**config.mk**
```make
export PLATFORM = ihp-sg13g2
export DESIGN_NAME = adc_daisy_readback
export DESIGN_NICKNAME = d
export VERILOG_FILES = /design/src/rtl/neurram_serial_pkg.sv /design/src/rtl/sync_fifo_fwft.sv /design/src/rtl/adc_daisy_readback.sv
export SDC_FILE = /design/constraint.sdc
export NUM_CORES = 1
export LEC_CHECK = 0
export BUFFER_PORTS_ARGS = -buffer_cell sg13g2_buf_1
export CAP_MARGIN = 30
export CORE_MARGIN = 20
export CORE_UTILIZATION = 50
export CTS_BUF_LIST = sg13g2_buf_4 sg13g2_buf_8 sg13g2_buf_16
export DETAILED_ROUTE_END_ITERATION = 12
export GPL_TIMING_DRIVEN = 0
export PLACE_DENSITY = 0.76
export SLEW_MARGIN = 0
export SYNTH_ARGS = -nofsm -noshare
export SYNTH_HDL_FRONTEND = slang
export SYNTH_SLANG_ARGS = --single-unit
```
**constraint.sdc**
```tcl
create_clock -name clk -period 1.4 [get_ports clk]
set_input_delay 0.21 -clock clk [delete_from_list [all_inputs] [get_ports clk]]
set_output_delay 0.21 -clock clk [all_outputs]
set_load 0.03 [all_outputs]
```
**src/rtl/neurram_serial_pkg.sv**
```systemverilog
// Shared definitions for the neurram serial readback/programming paths:
// FSM encoding, default geometry and counter-width helper.
package neurram_serial_pkg;

    typedef enum logic [2:0] {
        ST_IDLE,
        ST_CS_SETUP,
        ST_SHIFT,
        ST_PUSH,
        ST_CS_HOLD
    } rd_state_e;

    localparam int DEF_WORD_W  = 32;
    localparam int DEF_CLK_DIV = 5;

    // Bits needed to hold values 0..max_val (at least one bit).
    function automatic int cnt_w(input int max_val);
        return (max_val < 1) ? 1 : $clog2(max_val + 1);
    endfunction

endpackage

```
**src/rtl/sync_fifo_fwft.sv**
```systemverilog
// Single-clock first-word-fall-through FIFO. A write into a full FIFO is
// accepted only when a read pops in the same cycle.
module sync_fifo_fwft import neurram_serial_pkg::*; #(
    parameter int WIDTH = 32,
    parameter int DEPTH = 16
) (
    input  logic             clk,
    input  logic             rst,
    input  logic             wr_en,
    input  logic [WIDTH-1:0] wr_data,
    input  logic             rd_en,
    output logic [WIDTH-1:0] rd_data,
    output logic             full,
    output logic             empty
);
    localparam int AW = cnt_w(DEPTH - 1);
    localparam int CW = cnt_w(DEPTH);

    logic [WIDTH-1:0] mem_q [DEPTH];
    logic [AW-1:0]    wr_ptr_q, wr_ptr_d, rd_ptr_q, rd_ptr_d;
    logic [CW-1:0]    cnt_q, cnt_d;
    logic             do_wr, do_rd;

    assign empty   = (cnt_q == '0);
    assign full    = (cnt_q == CW'(DEPTH));
    assign rd_data = empty ? '0 : mem_q[rd_ptr_q];

    always_comb begin
        do_rd    = rd_en && !empty;
        do_wr    = wr_en && (!full || do_rd);
        wr_ptr_d = wr_ptr_q;
        rd_ptr_d = rd_ptr_q;
        if (do_wr) wr_ptr_d = (wr_ptr_q == AW'(DEPTH - 1)) ? '0 : wr_ptr_q + 1'b1;
        if (do_rd) rd_ptr_d = (rd_ptr_q == AW'(DEPTH - 1)) ? '0 : rd_ptr_q + 1'b1;
        cnt_d = cnt_q + CW'(do_wr) - CW'(do_rd);
    end

    always_ff @(posedge clk) begin
        if (rst) begin
            wr_ptr_q <= '0;
            rd_ptr_q <= '0;
            cnt_q    <= '0;
        end else begin
            wr_ptr_q <= wr_ptr_d;
            rd_ptr_q <= rd_ptr_d;
            cnt_q    <= cnt_d;
        end
    end

    // Storage needs no reset: the output is masked while empty.
    always_ff @(posedge clk) begin
        if (do_wr) mem_q[wr_ptr_q] <= wr_data;
    end

endmodule

```
**src/rtl/adc_daisy_readback.sv**
```systemverilog
// Daisy-chain ADC readback master: frames sck/cs_b, shifts in MSB-first
// words from the chain and queues them for the host end-point.
module adc_daisy_readback import neurram_serial_pkg::*; #(
    parameter int WORD_W     = DEF_WORD_W,
    parameter int CHAIN_LEN  = 4,
    parameter int CLK_DIV    = DEF_CLK_DIV,
    parameter int FIFO_DEPTH = 16
) (
    input  logic              clk,
    input  logic              rst,
    input  logic              start,
    input  logic              ep_rd_en,
    output logic [WORD_W-1:0] ep_dout,
    output logic              fifo_empty,
    output logic              fifo_full,
    output logic              overflow,
    output logic              frame_done,
    output logic              rd_state_idle,
    output logic              adc_sck,
    output logic              adc_cs_b,
    input  logic              adc_sdo
);
    localparam int HP_W  = cnt_w(CLK_DIV - 1);
    localparam int BIT_W = cnt_w(WORD_W);
    localparam int WRD_W = cnt_w(CHAIN_LEN);

    rd_state_e         state_q, state_d;
    logic [HP_W-1:0]   hp_cnt_q, hp_cnt_d;
    logic [BIT_W-1:0]  bit_cnt_q, bit_cnt_d;
    logic [WRD_W-1:0]  word_cnt_q, word_cnt_d;
    logic [WORD_W-1:0] shreg_q, shreg_d;
    logic              sck_q, sck_d, cs_b_q, cs_b_d, idle_q, idle_d;
    logic              frame_done_q, frame_done_d, overflow_q, overflow_d;
    logic              hp_wrap, push;

    always_comb begin
        state_d      = state_q;
        hp_cnt_d     = hp_cnt_q;
        bit_cnt_d    = bit_cnt_q;
        word_cnt_d   = word_cnt_q;
        shreg_d      = shreg_q;
        sck_d        = 1'b0;
        frame_done_d = 1'b0;
        overflow_d   = overflow_q;
        push         = 1'b0;
        hp_wrap      = (hp_cnt_q == HP_W'(CLK_DIV - 1));
        case (state_q)
            ST_IDLE: begin
                if (start) begin
                    state_d    = ST_CS_SETUP;
                    hp_cnt_d   = '0;
                    overflow_d = 1'b0;
                end
            end
            ST_CS_SETUP: begin
                hp_cnt_d = hp_wrap ? '0 : hp_cnt_q + 1'b1;
                if (hp_wrap) state_d = ST_SHIFT;
            end
            ST_SHIFT: begin
                sck_d    = sck_q;
                hp_cnt_d = hp_wrap ? '0 : hp_cnt_q + 1'b1;
                if (hp_wrap && !sck_q) begin
                    // Capture on the same edge that raises sck.
                    sck_d     = 1'b1;
                    shreg_d   = {shreg_q[WORD_W-2:0], adc_sdo};
                    bit_cnt_d = bit_cnt_q + 1'b1;
                end else if (hp_wrap) begin
                    sck_d = 1'b0;
                    if (bit_cnt_q == BIT_W'(WORD_W)) state_d = ST_PUSH;
                end
            end
            ST_PUSH: begin
                push      = 1'b1;
                bit_cnt_d = '0;
                hp_cnt_d  = '0;
                if (fifo_full && !ep_rd_en) overflow_d = 1'b1;
                if (word_cnt_q == WRD_W'(CHAIN_LEN - 1)) begin
                    word_cnt_d = '0;
                    state_d    = ST_CS_HOLD;
                end else begin
                    word_cnt_d = word_cnt_q + 1'b1;
                    state_d    = ST_SHIFT;
                end
            end
            ST_CS_HOLD: begin
                hp_cnt_d = hp_wrap ? '0 : hp_cnt_q + 1'b1;
                if (hp_wrap) begin
                    state_d      = ST_IDLE;
                    frame_done_d = 1'b1;
                end
            end
            default: state_d = ST_IDLE;
        endcase
        cs_b_d = (state_d == ST_IDLE);
        idle_d = (state_d == ST_IDLE);
    end

    always_ff @(posedge clk) begin
        if (rst) begin
            state_q      <= ST_IDLE;
            hp_cnt_q     <= '0;
            bit_cnt_q    <= '0;
            word_cnt_q   <= '0;
            shreg_q      <= '0;
            sck_q        <= 1'b0;
            cs_b_q       <= 1'b1;
            idle_q       <= 1'b1;
            frame_done_q <= 1'b0;
            overflow_q   <= 1'b0;
        end else begin
            state_q      <= state_d;
            hp_cnt_q     <= hp_cnt_d;
            bit_cnt_q    <= bit_cnt_d;
            word_cnt_q   <= word_cnt_d;
            shreg_q      <= shreg_d;
            sck_q        <= sck_d;
            cs_b_q       <= cs_b_d;
            idle_q       <= idle_d;
            frame_done_q <= frame_done_d;
            overflow_q   <= overflow_d;
        end
    end

    assign adc_sck       = sck_q;
    assign adc_cs_b      = cs_b_q;
    assign rd_state_idle = idle_q;
    assign frame_done    = frame_done_q;
    assign overflow      = overflow_q;

    sync_fifo_fwft #(.WIDTH(WORD_W), .DEPTH(FIFO_DEPTH)) u_fifo (
        .clk     (clk),
        .rst     (rst),
        .wr_en   (push),
        .wr_data (shreg_q),
        .rd_en   (ep_rd_en),
        .rd_data (ep_dout),
        .full    (fifo_full),
        .empty   (fifo_empty)
    );

endmodule

```
==> implementation parameters, run 1 <==
Parameter                              Value

Die
  Core Footprint ... between 0.09 and 0.1 mm^2
  Initial cell density of the core ... 0.508
  Inserted tap cell count ... 0
  Die boundary height ... around 350 um
  Number of top-level design ports ... 44
  Number of rows in the core area ... between 80 and 90
  Die Footprint ... about 0.13 mm^2
  DIE WIDTH ... 354 um

Global route
  Pin count of the biggest net entering global routing ... 17
  Sum of overflow across all layers after global routing ... 0
  Antenna violations before repair ... 0
  Aggregate global-route resource usage ... 0.122
  Number of global-route vias before repair ... around 19000
  First-pass GRT wire length ... 169000 um

Power
  Leakage dissipation ... between 2000 and 3000 nW
  Peak supply drop ... 19.8 mV
  Power Dens Cells ... 656 mW/mm^2

STA
  Worst-case hold slack ... 0.0853 ns
  Max-slew violation count ... 0
  Final clock period utilization by the worst path ... 1.36
  Final setup margin ... -0.500 ns
  Worst Tran Pin Value ... ~0.33 ns
  Number of failing hold endpoints at the final stage ... 0
  Normalized max-slew margin ... 0.867
  Fmax ... approximately 530 MHz
  Post-route minimum period ... between 1.5 and 2 ns
  Unrepaired setup endpoints after global routing ... yes
  Clock skew after layout ... around 0.014 ns
  Number of setup violations in the final report ... around 550
  Number of max-fanout violations in the final report ... 1

Layout
  Commonest non-fill, non-tap cell in the layout ... sg13g2_tiehi
  Area growth from synthesis to final layout ... 40.7%
  Area of the multi-input gates ... between 0.015 and 0.02 mm^2
  Most used cells in the layout excluding fill and tap cells ... sg13g2_tiehi, sg13g2_dfrbpq_1, sg13g2_mux2_1, sg13g2_buf_16, sg13g2_buf_1
  Fillcell total ... 3424
  Diodes inserted ... 0
  Net count reported at finish ... slightly below 3000
  Seq. cell area ... roughly 0.028 mm^2
  Proportion of layout cells with a drive suffix above 1 ... 0.185

Worst setup path
  Cell-by-cell listing of the critical path ... buf_8 -> buf_8 -> mux4_1 -> mux2_1 -> o21ai_1 -> a21oi_2 -> buf_8
  Crit path buf inv count ... 3
  Worst path required time ... 1.19 ns
  Critical Path Max Stage Delay ... approximately 0.27 ns
  Largest driver fanout on the critical path ... 8
  Crit-path slowest cell ... sg13g2_mux4_1
  WP data arrival ... between 1.5 and 2 ns
  Endpoint kind of the worst setup timing path ... output pin
  Crit-path most repeated cell ... sg13g2_buf_8
  Kind of cell adding the most delay to the critical path ... multiplexers
  Critical path class ... register to output pin
  Startpoint type of the worst setup path ... register

Clock tree
  Worst-case clock buffer depth ... 3
  Root Buffer Master ... sg13g2_buf_16
  Worst-path clk slew ... roughly 0.030 ns
  Clock latency reported for the late side of the worst-skew pair ... 0.34 ns
  Clock tree from TritonCTS ... done
  Total clock buffers created by CTS ... 90
  # H-tree levels ... 4
  Num Clock Sinks ... 580

Logic synthesis
  Mapped cell area ... between 0.04 and 0.05 mm^2
  Flip-flop and latch count after synthesis ... 580
  Post-Synthesis Cells ... ~1900
  Cell accounting for the most synthesized area ... sg13g2_dfrbpq_1
  Count of yosys warnings during synthesis ... 1
  Sequential share of the synthesized area ... 0.575
  Dominant cells by area after synthesis ... sg13g2_dfrbpq_1, sg13g2_mux2_1, sg13g2_mux4_1
  Post-synth cell types ... 31
  Fraction of post-synthesis cell area in the top cell type by area ... 0.575
  Average cell area after synthesis ... 26.2 um^2

Detailed routing
  Pre-antenna DRT Iters ... 5
  Routed via count ... around 20000
  Number of DRC markers in iteration 0 ... between 1500 and 2000
  Routed WL ... between 100000 and 150000 um
  DRC violations left ... 0
  Final antenna-violating net count ... 0
  WL per Instance ... roughly 46 um
  Vias per cell ... between 6 and 7

Placement
  HPWL after DPL ... 82700 um
  Count of input and output buffers ... a little over 40
  Placement Setup Slack ... -1.45 ns
  RePlAce Congestion ... 0.471

Outcome
  Failing checks ... max-fanout violations, negative setup slack
  Run status ... finished, violations left

Run
  Max-cap violations ... 0

Min path
  Worst hold path type ... primary input to register
==> per-stage QoR <==
| step | TNS, ns | total power, W | std cells | area (um^2) | util |
|---|---|---|---|---|---|
| final | -130.09 | 0.0456 | 2953 | 69500 | 0.715 |
| after global routing | -167.00 | 0.0463 | 2953 | 69500 | 0.715 |
| after CTS | -81.04 | 0.0443 | 2857 | 65200 | 0.670 |
| after detailed placement | -256.67 | 0.0274 | 2683 | 55200 | 0.567 |
| after global placement | -27.85 | 0.0270 | 2507 | 53900 | 0.554 |
| after floorplan | 0 | 0.0260 | 2466 | 53600 | - |
==> kinds of logic (layout without fill, tap and decap cells) <==
kind of cell,count (synthesis),in the layout,synth area share
AO/OA/AOI/OAI,155,155,0.0293
XOR/XNOR,21,21,0.00617
buffers and inverters,241,728,0.0542
flip-flops,580,580,0.575
multiplexers,673,673,0.299
other,1,580,0.000147
AND/OR/NAND/NOR,216,216,0.0367
==> registers in the layout (all words and copies together) (netlist names), named ones only <==
signal,cells
rd_state_idle,1
u_fifo.wr_ptr_q,4
u_fifo.rd_ptr_q,4
word_cnt_q,3
overflow,1
shreg_q,32
adc_sck,1
state_q,3
frame_done,1
hp_cnt_q,3
bit_cnt_q,6
u_fifo.cnt_q,5
u_fifo.mem_q,512
==> cells in the mapped netlist <==
cell	count
sg13g2_and2_1	11
sg13g2_nand4_1	7
sg13g2_tiehi	1
sg13g2_o21ai_1	69
sg13g2_buf_8	33
sg13g2_nor2b_2	1
sg13g2_a221oi_1	2
sg13g2_nand2b_1	37
sg13g2_nor4_1	6
sg13g2_a22oi_1	7
sg13g2_dfrbpq_1	580
sg13g2_nand3b_1	3
sg13g2_nand2_1	82
sg13g2_nand3_1	8
sg13g2_buf_16	3
sg13g2_buf_1	120
sg13g2_a21o_1	3
sg13g2_nor3_1	15
sg13g2_buf_2	41
sg13g2_xnor2_1	11
sg13g2_inv_1	13
sg13g2_a21oi_1	73
sg13g2_mux2_1	545
sg13g2_nor2_1	31
sg13g2_buf_4	31
sg13g2_nor3_2	2
sg13g2_xor2_1	10
sg13g2_mux4_1	128
sg13g2_and4_1	1
sg13g2_a21oi_2	1
sg13g2_nor2b_1	12
==> repair_timing <==
| action | 4_1_cts | 5_1_grt |
|---|---|---|
| setup buffers | 85 | 113 |
| setup endpoints to repair | 569 | 569 |
| resized for setup | 599 | 322 |
| pin swaps | 31 | 38 |
| hold buffers | 0 | 0 |
==> layer usage <==
layer	routed length, um	GRT usage	share of wire	vias up
Metal1	-	-	-	8953
Metal2	70100	0.302	0.51	9786
Metal3	54400	0.191	0.40	1136
Metal4	11900	0.00643	0.087	36
Metal5	479	0	0.0035	-
==> report_power, final <==
part           total (W)  switching [W]  internal, W
combinational    0.00743        0.00304      0.00439
clock             0.0155        0.00539       0.0101
sequential        0.0227      0.0000793       0.0227
total             0.0456        0.00851       0.0371
==> area by class of cell <==
class / instances / share of cell area
buffer: 210 / 0.0642
clock buffer: 97 / 0.0633
clock inverter: 1 / 0.000157
inverter: 13 / 0.00117
multi-input combinational: 1065 / 0.267
sequential: 580 / 0.409
tie: 580 / 0.0605
timing repair buffer: 407 / 0.135
==> final timing paths <==
| check | endpoint | cells past startpoint | slack (ns) | from |
|---|---|---|---|---|
| min reg2reg | overflow | 2 | 0.31 | overflow |
| min | state_q[0] | 2 | 0.09 | rst |
| max | ep_dout[0] | 7 | -0.50 | register |
| max reg2reg | u_fifo.mem_q[2][28] | 15 | -0.40 | u_fifo.cnt_q[1] |
Power figures use the tool's default switching activity.
==> run 2, diff against run 1 <==
==> constraint.sdc (replaced) <==
create_clock -name clk -period 1.4 [get_ports clk]
set_input_delay 0.07 -clock clk [delete_from_list [all_inputs] [get_ports clk]]
set_output_delay 0.07 -clock clk [all_outputs]
set_load 0.03 [all_outputs]
==> run 2 against run 1 <==
  * The run still ends with max-fanout violations, negative setup slack unresolved
  * Setup slack better by 0.13 ns
  * Global-route usage is 0.63 points higher
  * Design area is 0.80% lower
  * Clock skew is 0.0019 ns higher
  * Non-clock buffer count is 4 lower
  * Die area stayed put
  * Via count is 0.41% lower
  * Critical endpoint unchanged
  * Largest power group unchanged
==> implementation parameters, run 2 (same netlist as run 1, synthesis figures left out) <==
Parameter                              Value

Outcome
  Run status ... finished, violations left (unchanged)
  Failing checks ... max-fanout violations, negative setup slack (unchanged)

Detailed routing
  DRC violations left ... 0 (unchanged)
  Routed via count ... 19800 (was 19900)
  Final antenna-violating net count ... 0 (unchanged)
  Routed length on Metal2 ... 68500 um (was 70100 um)
  WL per Instance ... 45.9 um (was 46.3 um)
  Detailed-routed wire length on Metal4 ... 11300 um (was 11900 um)
  Number of DRC markers in iteration 0 ... 1651 (was 1755)
  Vias per cell ... 6.72 (was 6.74)
  Routed WL ... 135000 um (was 137000 um)
  Pre-antenna DRT Iters ... 5 (unchanged)
  Total Metal3 wirelength after detailed routing ... 55200 um (was 54400 um)

Placement
  Placed Cells ... 2683 (unchanged)
  HPWL after DPL ... 82700 um (unchanged)
  RePlAce Congestion ... 0.471 (unchanged)
  Count of input and output buffers ... 41 (unchanged)

STA
  Post-route minimum period ... 1.77 ns (was 1.90 ns)
  Setup tns final ... -81.62 ns (was -130.09 ns)
  Clock skew after layout ... 0.0158 ns (was 0.0139 ns)
  Number of setup violations in the final report ... 539 (was 547)
  Max-slew violation count ... 0 (unchanged)
  Number of max-fanout violations in the final report ... 1 (unchanged)
  Fmax ... 565 MHz (was 526 MHz)
  Worst-case hold slack ... 0.0500 ns (was 0.0853 ns)
  Unrepaired setup endpoints after global routing ... yes (unchanged)
  Final setup margin ... -0.370 ns (was -0.500 ns)
  Normalized max-slew margin ... 0.855 (was 0.867)
  Worst Tran Pin Value ... 0.364 ns (was 0.334 ns)
  Number of failing hold endpoints at the final stage ... 0 (unchanged)
  Final clock period utilization by the worst path ... 1.26 (was 1.36)

Clock tree
  Clock tree from TritonCTS ... done (unchanged)
  Total clock buffers created by CTS ... 90 (unchanged)
  # H-tree levels ... 4 (unchanged)
  Clock latency reported for the late side of the worst-skew pair ... 0.34 ns (about the same)
  Root Buffer Master ... sg13g2_buf_16 (unchanged)
  Worst-path clk slew ... 0.02 ns (was 0.03 ns)
  Worst-case clock buffer depth ... 3 (unchanged)
  Num Clock Sinks ... 580 (unchanged)

Layout
  Core occupancy in the finished layout ... 0.709 (was 0.715)
  Final standard cell count with taps included and fillers excluded ... 2949 (was 2953)
  Commonest non-fill, non-tap cell in the layout ... sg13g2_tiehi (unchanged)
  Area growth from synthesis to final layout ... 39.5% (was 40.7%)
  Largest registers in the final layout ... u_fifo.mem_q (512), shreg_q (32), bit_cnt_q (6) (unchanged)
  Diodes inserted ... 0 (unchanged)
  Max FFs per register ... 512 (unchanged)
  Net count reported at finish ... 2948 (was 2952)
  Proportion of layout cells with a drive suffix above 1 ... 0.183 (was 0.185)
  Biggest register ... u_fifo.mem_q (unchanged)
  Most used cells in the layout excluding fill and tap cells ... sg13g2_tiehi, sg13g2_dfrbpq_1, sg13g2_mux2_1, sg13g2_buf_16, sg13g2_buf_1 (unchanged)

Global route
  Antenna violations before repair ... 0 (unchanged)
  Pin count of the biggest net entering global routing ... 17 (unchanged)
  First-pass GRT wire length ... 177000 um (was 169000 um)
  Aggregate global-route resource usage ... 0.128 (was 0.122)
  Sum of overflow across all layers after global routing ... 0 (unchanged)
  Number of global-route vias before repair ... 19400 (was 19100)

Worst setup path
  Crit-path most repeated cell ... sg13g2_buf_8 (unchanged)
  Cell-by-cell listing of the critical path ... buf_1 -> buf_2 -> buf_8 -> mux4_1 -> mux2_1 -> o21ai_1 -> a21oi_2 -> buf_8 (was buf_8 -> buf_8 -> mux4_1 -> mux2_1 -> o21ai_1 -> a21oi_2 -> buf_8)
  WP data arrival ... 1.70 ns (was 1.69 ns)
  Critical Path Max Stage Delay ... 0.19 ns (was 0.27 ns)
  Critical path class ... register to output pin (unchanged)
  Endpoint kind of the worst setup timing path ... output pin (unchanged)
  Reg-to-reg setup timing slack ... -0.26 ns (was -0.40 ns)
  Worst path required time ... 1.33 ns (was 1.19 ns)
  Crit-path slowest cell ... sg13g2_buf_2 (was sg13g2_mux4_1)
  Startpoint type of the worst setup path ... register (unchanged)
  Largest driver fanout on the critical path ... 8 (unchanged)

Run
  Max-cap violations ... 0 (unchanged)

Die
  Initial cell density of the core ... 0.508 (unchanged)
  Die boundary height ... 354 um (unchanged)
  Number of rows in the core area ... 82 (unchanged)
  DIE WIDTH ... 354 um (unchanged)
  Core Footprint ... 0.0973 mm^2 (unchanged)
  Number of top-level design ports ... 44 (unchanged)
  Inserted tap cell count ... 0 (unchanged)
  Die Footprint ... 0.126 mm^2 (unchanged)

Power
  Leakage dissipation ... 2550 nW (was 2530 nW)
  Total Power ... 0.0454 W (was 0.0456 W)
  Power Dens Cells ... 658 mW/mm^2 (was 656 mW/mm^2)
  Peak supply drop ... 9.03 mV (was 19.8 mV)

Min path
  Worst hold path type ... primary input to register (unchanged)
run 2: metrics by stage:
stage	worst slack, ns	cell area (um^2)
final	-0.370	69000
after detailed placement	-1.31	55200
after CTS	-0.276	66900
after floorplan	0.103	53600
after global routing	-0.474	69000
after global placement	-0.565	53900
run 2: repair_timing:
action / CTS / global route
setup buffers: 109 / 97
hold buffers: 2 / 0
hold endpoints to repair: 5 / 0
gates resized for setup: 685 / 179
setup endpoints to repair: 568 / 570
pin swaps: 33 / 40
run 2: final cells by class:
class                   count  area, um^2
flip-flops and latches    580       28400
fillers                  3437       28300
multi-input cells        1065       18600
repair buffers            408        9150
clock buffers              97        4400
tie cells                 580        4210
plain buffers             205        4130
inverters                  13        76.2
clock inverters             1        10.9
run 2: worst paths after layout:
path	endpoint	depth (start not counted)	from
hold / removal	overflow	4	start
setup reg to reg	u_fifo.mem_q[15][29]	12	u_fifo.cnt_q[3]
hold reg to reg	u_fifo.mem_q[7][14]	1	u_fifo.mem_q[7][14]
setup / recovery	ep_dout[0]	8	register
run 2: per-layer routing:
metal	vias to the layer above	GRT usage	part of all wire
Metal1	8938	-	-
Metal4	20	0.0125	0.084
Metal5	-	0	0.0016
Metal2	9786	0.320	0.51
Metal3	1085	0.195	0.41
run 2: where the power goes:
part	switching, W	internal (W)	total [W]
logic	0.00299	0.00420	0.00719
registers	0.0000720	0.0227	0.0227
clock network	0.00537	0.0101	0.0154
run 2: worst max-delay path: cells and delay by family (launching register included):
kind | cells | cell delay (ns)
flip-flops | 1 | 0.18
buffers and inverters | 4 | 0.58
multiplexers | 2 | 0.32
AO/OA/AOI/OAI | 2 | 0.28
